$ cat config.mk
export PLATFORM = ihp-sg13g2
export DESIGN_NAME = input_fm_rd_ctrl_flat
export DESIGN_NICKNAME = d
export VERILOG_FILES = /design/src/rtl/input_fm_rd_ctrl_if.sv /design/src/rtl/input_fm_rd_ctrl.sv /design/src/flat_wrapper.sv
export SDC_FILE = /design/constraint.sdc
export NUM_CORES = 1
export LEC_CHECK = 0
export ABC_AREA = 1
export BUFFER_PORTS_ARGS = -buffer_cell sg13g2_buf_2
export CORE_MARGIN = 17
export CORE_UTILIZATION = 45
export DETAILED_ROUTE_END_ITERATION = 6
export GPL_TIMING_DRIVEN = 0
export HOLD_SLACK_MARGIN = 0.15
export PLACE_DENSITY = 0.77
export SLEW_MARGIN = 30
export SYNTH_ARGS = -nofsm -noshare
export SYNTH_HDL_FRONTEND = slang
export SYNTH_SLANG_ARGS = --single-unit
$ cat constraint.sdc
create_clock -name clk -period 3.5 [get_ports clk]
set_input_delay 0.7 -clock clk [delete_from_list [all_inputs] [get_ports clk]]
set_output_delay 0.7 -clock clk [all_outputs]
set_load 0.01 [all_outputs]
$ cat src/rtl/input_fm_rd_ctrl_if.sv
// Bank-read / PE-stream bundle for input_fm_rd_ctrl.
// master: the sequencer (drives rd_addr and the out_* stream, status flags).
// slave : the surrounding tile controller, bank RAM and PE array.
// Signals: start/stall (control in), busy/done (status out), rd_addr (to RAM),
//          rd_data (RAM q), out_data/out_valid/out_kfirst/out_last (to PEs).
interface input_fm_rd_ctrl_if #(
    parameter int unsigned AW = 16,
    parameter int unsigned DW = 32
);
    logic          start;
    logic          stall;
    logic          busy;
    logic          done;
    logic [AW-1:0] rd_addr;
    logic [DW-1:0] rd_data;
    logic [DW-1:0] out_data;
    logic          out_valid;
    logic          out_kfirst;
    logic          out_last;

    modport master (
        input  start, stall, rd_data,
        output busy, done, rd_addr, out_data, out_valid, out_kfirst, out_last
    );

    modport slave (
        output start, stall, rd_data,
        input  busy, done, rd_addr, out_data, out_valid, out_kfirst, out_last
    );
endinterface

$ cat src/rtl/input_fm_rd_ctrl.sv
// Read-side sequencer for one input_fm bank: walks m, i, j, r, c (outer to
// inner) over the bank layout addr = (m*Tr + row)*Tc + col, issues rd_addr
// and re-times the 1-cycle-latency RAM q into a valid-qualified PE stream.
// Ports: clk, rst (async, active low), bus (input_fm_rd_ctrl_if.master).
module input_fm_rd_ctrl #(
    parameter int unsigned AW = 16,
    parameter int unsigned DW = 32,
    parameter int unsigned Tm = 16,
    parameter int unsigned Tr = 64,
    parameter int unsigned Tc = 16,
    parameter int unsigned X  = 4,
    parameter int unsigned K  = 3,
    parameter int unsigned S  = 1
) (
    input  logic                   clk,
    input  logic                   rst,
    input_fm_rd_ctrl_if.master     bus
);

    localparam int unsigned CH  = Tm / X;
    localparam int unsigned TRO = (Tr - K) / S + 1;
    localparam int unsigned TCO = (Tc - K) / S + 1;
    localparam int unsigned MW  = (CH  > 1) ? $clog2(CH)  : 1;
    localparam int unsigned KW  = (K   > 1) ? $clog2(K)   : 1;
    localparam int unsigned RW  = (TRO > 1) ? $clog2(TRO) : 1;
    localparam int unsigned CW  = (TCO > 1) ? $clog2(TCO) : 1;

    // Address strides, folded at elaboration
    localparam logic [AW-1:0] STEP_C = AW'(S);
    localparam logic [AW-1:0] STEP_R = AW'(S * Tc);
    localparam logic [AW-1:0] STEP_I = AW'(Tc);
    localparam logic [AW-1:0] STEP_M = AW'(Tr * Tc);

    localparam logic [1:0] S_IDLE  = 2'd0;
    localparam logic [1:0] S_RUN   = 2'd1;
    localparam logic [1:0] S_DRAIN = 2'd2;

    logic [1:0]    state, state_nxt;
    logic          issue_c;

    logic [MW-1:0] m;
    logic [KW-1:0] i, j;
    logic [RW-1:0] r;
    logic [CW-1:0] c;

    // Base chain: ch_base = m*Tr*Tc, ki_base adds i*Tc, mij_base adds j,
    // row_base adds r*S*Tc, rd_addr_q adds c*S.
    logic [AW-1:0] ch_base, ki_base, mij_base, row_base, rd_addr_q;

    logic          busy_q, done_q, out_valid_q, out_kfirst_q, out_last_q;

    logic m_last_c, i_last_c, j_last_c, r_last_c, c_last_c, tuple_last_c, kfirst_c;

    assign m_last_c     = (m == MW'(CH  - 1));
    assign i_last_c     = (i == KW'(K   - 1));
    assign j_last_c     = (j == KW'(K   - 1));
    assign r_last_c     = (r == RW'(TRO - 1));
    assign c_last_c     = (c == CW'(TCO - 1));
    assign tuple_last_c = m_last_c & i_last_c & j_last_c & r_last_c & c_last_c;
    assign kfirst_c     = (i == '0) && (j == '0);

    // State register
    always_ff @(posedge clk or negedge rst) begin
        if (!rst) state <= S_IDLE;
        else      state <= state_nxt;
    end

    // Next state and issue strobe
    always_comb begin
        state_nxt = state;
        issue_c   = 1'b0;
        case (state)
            S_IDLE:  if (bus.start) state_nxt = S_RUN;
            S_RUN: begin
                if (!bus.stall) begin
                    issue_c = 1'b1;
                    if (tuple_last_c) state_nxt = S_DRAIN;
                end
            end
            S_DRAIN: state_nxt = S_IDLE;
            default: state_nxt = S_IDLE;
        endcase
    end

    // Loop counters and incremental address generation
    always_ff @(posedge clk or negedge rst) begin
        if (!rst) begin
            m <= '0; i <= '0; j <= '0; r <= '0; c <= '0;
            ch_base <= '0; ki_base <= '0; mij_base <= '0; row_base <= '0; rd_addr_q <= '0;
        end else if (state == S_IDLE && bus.start) begin
            m <= '0; i <= '0; j <= '0; r <= '0; c <= '0;
            ch_base <= '0; ki_base <= '0; mij_base <= '0; row_base <= '0; rd_addr_q <= '0;
        end else if (issue_c) begin
            if (!c_last_c) begin
                c         <= c + CW'(1);
                rd_addr_q <= rd_addr_q + STEP_C;
            end else begin
                c <= '0;
                if (!r_last_c) begin
                    r         <= r + RW'(1);
                    row_base  <= row_base + STEP_R;
                    rd_addr_q <= row_base + STEP_R;
                end else begin
                    r <= '0;
                    if (!j_last_c) begin
                        j         <= j + KW'(1);
                        mij_base  <= mij_base + AW'(1);
                        row_base  <= mij_base + AW'(1);
                        rd_addr_q <= mij_base + AW'(1);
                    end else begin
                        j <= '0;
                        if (!i_last_c) begin
                            i         <= i + KW'(1);
                            ki_base   <= ki_base + STEP_I;
                            mij_base  <= ki_base + STEP_I;
                            row_base  <= ki_base + STEP_I;
                            rd_addr_q <= ki_base + STEP_I;
                        end else begin
                            i <= '0;
                            if (!m_last_c) begin
                                m         <= m + MW'(1);
                                ch_base   <= ch_base + STEP_M;
                                ki_base   <= ch_base + STEP_M;
                                mij_base  <= ch_base + STEP_M;
                                row_base  <= ch_base + STEP_M;
                                rd_addr_q <= ch_base + STEP_M;
                            end else begin
                                // Sweep complete: park on the first tuple
                                m <= '0;
                                ch_base <= '0; ki_base <= '0; mij_base <= '0;
                                row_base <= '0; rd_addr_q <= '0;
                            end
                        end
                    end
                end
            end
        end
    end

    // Status and beat flags, aligned with the RAM's one-cycle read latency
    always_ff @(posedge clk or negedge rst) begin
        if (!rst) begin
            busy_q       <= 1'b0;
            done_q       <= 1'b0;
            out_valid_q  <= 1'b0;
            out_kfirst_q <= 1'b0;
            out_last_q   <= 1'b0;
        end else begin
            busy_q       <= (state_nxt != S_IDLE);
            done_q       <= (state == S_DRAIN);
            out_valid_q  <= issue_c;
            out_kfirst_q <= issue_c & kfirst_c;
            out_last_q   <= issue_c & tuple_last_c;
        end
    end

    assign bus.rd_addr    = rd_addr_q;
    assign bus.busy       = busy_q;
    assign bus.done       = done_q;
    assign bus.out_valid  = out_valid_q;
    assign bus.out_kfirst = out_kfirst_q;
    assign bus.out_last   = out_last_q;
    // RAM q is only meaningful in the beat cycle; zero it otherwise
    assign bus.out_data   = out_valid_q ? bus.rd_data : DW'(0);

endmodule

$ cat src/flat_wrapper.sv
// flat-port wrapper written by rule: the top's interface ports become plain ports
module input_fm_rd_ctrl_flat 
#(
    parameter int unsigned AW = 16,
    parameter int unsigned DW = 32,
    parameter int unsigned Tm = 16,
    parameter int unsigned Tr = 64,
    parameter int unsigned Tc = 16,
    parameter int unsigned X  = 4,
    parameter int unsigned K  = 3,
    parameter int unsigned S  = 1
)
  (clk, rst, bus_start, bus_stall, bus_rd_data, bus_busy, bus_done, bus_rd_addr, bus_out_data, bus_out_valid, bus_out_kfirst, bus_out_last);
  input_fm_rd_ctrl_if #(.AW(AW), .DW(DW)) bus_i ();
  input  logic clk;
  input  logic rst;
  input wire logic [$bits(bus_i.start)-1:0] bus_start;
  input wire logic [$bits(bus_i.stall)-1:0] bus_stall;
  input wire logic [$bits(bus_i.rd_data)-1:0] bus_rd_data;
  output wire logic [$bits(bus_i.busy)-1:0] bus_busy;
  output wire logic [$bits(bus_i.done)-1:0] bus_done;
  output wire logic [$bits(bus_i.rd_addr)-1:0] bus_rd_addr;
  output wire logic [$bits(bus_i.out_data)-1:0] bus_out_data;
  output wire logic [$bits(bus_i.out_valid)-1:0] bus_out_valid;
  output wire logic [$bits(bus_i.out_kfirst)-1:0] bus_out_kfirst;
  output wire logic [$bits(bus_i.out_last)-1:0] bus_out_last;
  assign bus_i.start = bus_start;
  assign bus_i.stall = bus_stall;
  assign bus_i.rd_data = bus_rd_data;
  assign bus_busy = bus_i.busy;
  assign bus_done = bus_i.done;
  assign bus_rd_addr = bus_i.rd_addr;
  assign bus_out_data = bus_i.out_data;
  assign bus_out_valid = bus_i.out_valid;
  assign bus_out_kfirst = bus_i.out_kfirst;
  assign bus_out_last = bus_i.out_last;
  input_fm_rd_ctrl #(.AW(AW), .DW(DW), .Tm(Tm), .Tr(Tr), .Tc(Tc), .X(X), .K(K), .S(S)) u_core (.clk(clk), .rst(rst), .bus(bus_i));
endmodule
==> results.cfg, run 1 <==
[floorplanning]
tap_cells = 0
core_um2 = 22200
row_count = 39
ios = 89
die_area_um2 = 34300
start_util = 0.464
dieHeight_um = 185
fp.dieW_um = 185

[status]
violations = fanout limit
status = finished, violations left

[finish]
num-nets-final = 931
area_growth_pct = 18.6
finalInstanceArea_um2 = 12200
drive_above_1_share = 0.154
final_common_cell = nand2_1
final_cell_mix = nand2_1, inv_1, dfrbpq_1
n_fill_cell = 1245
insertedDiodeCount = 0

[power_and_ir_drop]
p_sw_uw = 780
p_seq_frac = 0.542
cellInternalPower_uw = 2770
pwr-share-comb = 0.164
peakVddDrop_mv = 12.2
p_clk_frac = 0.294
leakagePower_uw = 0.699
switching_share = 0.220
p_per_area_nw_per_um2 = 291

[grt]
grt_pass1_vias = 5131
gr-usage-all-layers = 0.0831
grt_pass1_wl_um = 32900
grt_max_degree = 17
antenna_found_initial = 0
grt_overflow = 0

[worst_setup_path]
critPathKind = input pin to flip-flop
cp_cell_sequence = buf_2 -> inv_1 -> nor3_1 -> buf_1 -> buf_1 -> nor2_1 -> nor2_1 -> buf_2 -> inv_2 -> nor2_2 -> inv_2 -> nor2_2 -> buf_2 -> buf_1 -> nand4_1 -> o21ai_1
critPathLaunch = bus_start
reg2reg_from = u_core.bus.out_last
critPathSlowestCell = nor2_1
max_stage_delay_ns = 0.21
cp_max_fo = 8
cp.required_ns = 3.67
end_kind = flip-flop
crit_arrival_ns = 2.65
worst-path-stages = 16
reg2reg_depth = 14
crit_family = buffers and inverters
worst-r2r-setup-slack_ns = 1.25
cp-endpoint = u_core.ch_base[13]
start_kind = input pin
reg2reg_to = u_core.ch_base[13]
cp_num_buf_inv = 9

[clocking]
cts_sinks = 102
postCtsSetupBuffers = 0
cts_tree = done
cts_resized = 0
cts_hold_buf = 0
clk_pin_slew_ns = 0.03
clk-insertion-delay-late_ns = 0.31
cts_buffers = 17
cts.path.max_buffers = 2
h-tree-depth = 4
clockRootBuffer = buf_8

[drt]
first_pass_iters = 4
drt_wl_total_um = 20900
routedWlPerCell_um = 23.1
detail_route.vias_per_cell = 5.65
final_antenna_net_count = 0
drt-initial-drc-count = 255
route.detailed.drc = 0
num_vias = 5101

[logic_synthesis]
ys_types = 30
synth_comb_area_leader = simple AND/OR/NAND/NOR gates
muxShareOfSynthArea = 0.00528
synth_area_um2 = 10300
netlist_instances = 745
synth_nets = 781
synth_simple_gate_area_frac = 0.249
yosys_warnings = 1
synth_xor_area_frac = 0.0324
synth_seq_cells = 102
seq_area_frac_synth = 0.485
syn_avg_cell_area_um2 = 13.8
synth_compound_area_frac = 0.142

[placement]
placed_area_um2 = 11400
place.gp.congestion = 0.455
io_buffers = 88
dp_hpwl_um = 16600

[sta]
hold_viol = 0
drv_fanout = 1
rsz0062_at_grt = false
slew_headroom = 0.855
slew_viol_final = 0
fmax_ghz = 0.402
tightestPinTransition_ns = 0.364
finalSetupTns_ns = 0
period_needed_ns = 2.49
finClkSkew_ns = 0.0151
setup_viol_count_final = 0
period_share = 0.710

[worst_hold_path]
hold_path_class = flip-flop to flip-flop

[flow_run]
drv_cap = 0
worst min-delay path by stage:
stage,from,endpoint,slack (ns),depth (start not counted)
after floorplan,u_core.state[0],u_core.bus.done,0.24,1
final,u_core.state[0],u_core.bus.done,0.26,1
after global routing,u_core.state[0],u_core.bus.done,0.28,1
after detailed placement,u_core.state[0],u_core.bus.done,0.25,1
after CTS,u_core.state[0],u_core.bus.done,0.26,1
after global placement,u_core.state[0],u_core.bus.done,0.26,1
power by group through the flow:
stage | Sequential [µW] | Clock [µW] | Combinational, µW
5_1_grt | 1940 | 1110 | 658
3_3_place_gp | 1940 | 0 | 555
3_5_place_dp | 1940 | 0 | 578
2_1_floorplan | 1940 | 0 | 365
4_1_cts | 1930 | 1060 | 587
6_report | 1930 | 1050 | 582
final cells by class:
class | count | area [µm²] | share of cell area
flip-flops and latches | 102 | 5000 | 0.409
plain buffers | 26 | 203 | 0.0166
multi-input cells | 493 | 4420 | 0.362
clock buffers | 17 | 749 | 0.0613
inverters | 124 | 680 | 0.0557
clock inverters | 10 | 54.4 | 0.00446
repair buffers | 131 | 1110 | 0.0909
synthesized netlist by cell type:
library cell	n	area (µm²)
buf_4	1	14.5
nor3_2	4	65.3
a21oi_1	40	363
nand2_2	11	120
o21ai_1	99	898
nor2_2	8	87.1
nor4_1	2	21.8
nand4_1	7	76.2
nand3b_1	4	50.8
inv_1	121	659
a21o_1	6	76.2
xor2_1	3	43.5
nor2_1	58	421
nand2b_2	2	29.0
buf_1	21	152
mux2_1	3	54.4
and3_1	1	12.7
a22oi_1	12	130
nand2_1	140	1020
buf_2	4	36.3
nand2b_1	13	118
inv_2	3	21.8
nand3_1	29	263
or2_1	1	9.07
nor3_1	12	109
nor2b_2	1	12.7
dfrbpq_1	102	5000
nor2b_1	12	109
xnor2_1	20	290
and2_1	5	45.4
kinds of logic after synthesis:
kind of cell / count (synthesis)
AOI/OAI and AO/OA: 157
xor gates and xnor gates: 23
buffers and inverters: 150
DFF: 102
muxes: 3
and+or+nand+nor: 310
layer usage:
metal,track usage,vias up,wire length [µm]
Metal1,-,2762,-
Metal2,0.198,2231,10200
Metal3,0.139,108,10000
Metal4,0.00144,0,626
Metal5,0,-,0
flip-flops by register name, summed over array words and instances, names as in the netlist:
register,cells
u_core.bus.busy,1
u_core.bus.done,1
u_core.bus.out_kfirst,1
u_core.bus.out_last,1
u_core.bus.out_valid,1
u_core.bus.rd_addr,16
u_core.c,4
u_core.ch_base,16
u_core.i,2
u_core.j,2
u_core.ki_base,16
u_core.m,2
u_core.mij_base,16
u_core.r,6
u_core.row_base,16
u_core.state,1
per-stage QoR:
stage                     hold WS [ns]  instances  total power, µW  setup slack [ns]   util
after global routing             0.282        903             3710             0.789  0.550
after CTS                        0.264        903             3570              1.05  0.550
after detailed placement         0.255        876             2520             0.722  0.514
final                            0.261        903             3550              1.01  0.550
after global placement           0.256        833             2490             0.904  0.500
after floorplan                  0.239        745             2300              1.47      -
Note: power is estimated with default switching activity, not from simulation.
==> run 2, diff against run 1 <==
==> constraint.sdc (replaced) <==
create_clock -name clk -period 2.3 [get_ports clk]
set_input_delay 0.46 -clock clk [delete_from_list [all_inputs] [get_ports clk]]
set_output_delay 0.46 -clock clk [all_outputs]
set_load 0.01 [all_outputs]
==> run 2 against run 1 <==
  * The run still ends with fanout limit unresolved
  * Sequential share of layout area shrank 0.14 points
  * Non-clock buffer count grew 4
  * Worst hold slack gained 0.013 ns
  * Power grew 52%
  * Clock skew shrank 0.00094 ns
  * Critical endpoint is now u_core.bus.rd_addr[15]
  * Largest power group unchanged
==> results.cfg, run 2 (same netlist as run 1, synthesis figures left out) <==
[sta]
period_share = 0.865
setup_viol_count_final = 0
fmax_ghz = 0.503
hold_viol = 0
drv_fanout = 1
finClkSkew_ns = 0.0141
slew_viol_final = 0
tightestPinTransition_ns = 0.328
slew_headroom = 0.869
period_needed_ns = 1.99
rsz0062_at_grt = false
holdWs_ns = 0.274

[worst_hold_path]
whs_path_depth = 1
hold_path_class = flip-flop to flip-flop

[drt]
wl_metal3_um = 10000
detail_route.vias_per_cell = 5.67
route.detailed.drc = 0
drt-initial-drc-count = 234
num_vias = 5139
final_antenna_net_count = 0
wl_metal2_um = 10300
routedWlPerCell_um = 23.1
wl_metal4_um = 548
drt_wl_total_um = 20900
first_pass_iters = 4

[worst_setup_path]
critPathLaunch = u_core.bus.rd_addr[0]
cp_cell_sequence = nand3_1 -> nor2_2 -> nand3_1 -> nand2b_2 -> nand2b_2 -> nor2_2 -> nand3_1 -> nor2_2 -> nand4_1 -> and2_1 -> nor3_2 -> nor2_2 -> nand2_2 -> nand2_2
reg2reg_to = u_core.bus.rd_addr[15]
cp_common_cell = nor2_2
crit_arrival_ns = 2.17
reg2reg_from = u_core.bus.rd_addr[0]
start_kind = flip-flop
critPathSlowestCell = dfrbpq_1
worst-path-stages = 14
critPathKind = flip-flop to flip-flop
cp.required_ns = 2.48
max_stage_delay_ns = 0.23
reg2reg_depth = 14
cp-endpoint = u_core.bus.rd_addr[15]
cp_max_fo = 5
worst-r2r-setup-slack_ns = 0.31
crit_family = simple AND/OR/NAND/NOR gates
cp_num_buf_inv = 0
end_kind = flip-flop

[finish]
final_cell_mix = nand2_1, inv_1, dfrbpq_1
drive_above_1_share = 0.157
num-nets-final = 935
fin_cells = 907
finalInstanceArea_um2 = 12300
final_common_cell = nand2_1
final_util = 0.552
area_growth_pct = 19.0
insertedDiodeCount = 0
n_fill_cell = 1243

[clocking]
cts.path.max_buffers = 2
clockRootBuffer = buf_8
clk-insertion-delay-late_ns = 0.31
clk_pin_slew_ns = 0.03
h-tree-depth = 4
cts_tree = done
cts_buffers = 17
cts_sinks = 102

[placement]
placed_area_um2 = 11400
placed_cells = 876
io_buffers = 88
place.gp.congestion = 0.455
dp_hpwl_um = 16600

[power_and_ir_drop]
peakVddDrop_mv = 18.5
p_per_area_nw_per_um2 = 441
leakagePower_uw = 0.696
power_uw = 5410

[status]
violations = fanout limit
status = finished, violations left

[floorplanning]
row_count = 39
tap_cells = 0
ios = 89
dieHeight_um = 185
fp.dieW_um = 185
start_util = 0.464
die_area_um2 = 34300
core_um2 = 22200

[grt]
antenna_found_initial = 0
gr-usage-all-layers = 0.0831
grt_overflow = 0
grt_pass1_wl_um = 32900
grt_max_degree = 17
grt_pass1_vias = 5131

[flow_run]
drv_cap = 0
==> run 2: changes by cell type in the layout (fill, tap and decap cells not counted), sizes merged <==
cell,delta
buf,+4
==> run 2: worst min-delay path by stage <==
stage / start / slack, ns / to
floorplan: u_core.state[0] / 0.24 / u_core.bus.done
global placement: u_core.state[0] / 0.26 / u_core.bus.done
detailed placement: u_core.state[0] / 0.25 / u_core.bus.done
CTS: u_core.state[0] / 0.26 / u_core.bus.done
global route: bus_stall / 0.26 / u_core.bus.out_valid
finish: u_core.state[0] / 0.27 / u_core.bus.done
==> run 2: metrics by stage <==
step | setup slack [ns] | TNS (ns)
detailed placement | -0.238 | -3.23
global route | 0.0594 | 0
finish | 0.311 | 0
global placement | -0.0561 | -0.0638
CTS | 0.0764 | 0
floorplan | 0.513 | 0
==> run 2: cell type report <==
cell class,count,area (µm²),area share
clock inverter,10,54.4,0.00444
sequential,102,5000,0.408
inverter,124,680,0.0555
buffer,26,203,0.0166
clock buffer,17,749,0.0611
timing repair buffer,135,1140,0.0931
multi-input combinational,493,4430,0.362
==> run 2: worst reg2reg max path: cells and delay by family, from the launching register on <==
family	cells	stage delay [ns]
simple gates	14	1.63
flops	1	0.23
==> run 2: power breakdown <==
| part | switching [µW] | internal [µW] |
|---|---|---|
| clock network | 533 | 1050 |
| logic | 511 | 378 |
| registers | 141 | 2790 |
==> run 2: layer usage <==
metal   vias up  global-route usage  part of all wire
Metal1     2768                   -                 -
Metal2     2258               0.198              0.49
Metal5        -                   0            0.0016
Metal4        2             0.00144             0.026
Metal3      111               0.139              0.48
==> run 2: repair_timing <==
action / CTS / global route
setup endpoints to repair: 0 / 25
resized for setup: 0 / 3
hold buffers: 0 / 0
setup buffers: 0 / 4
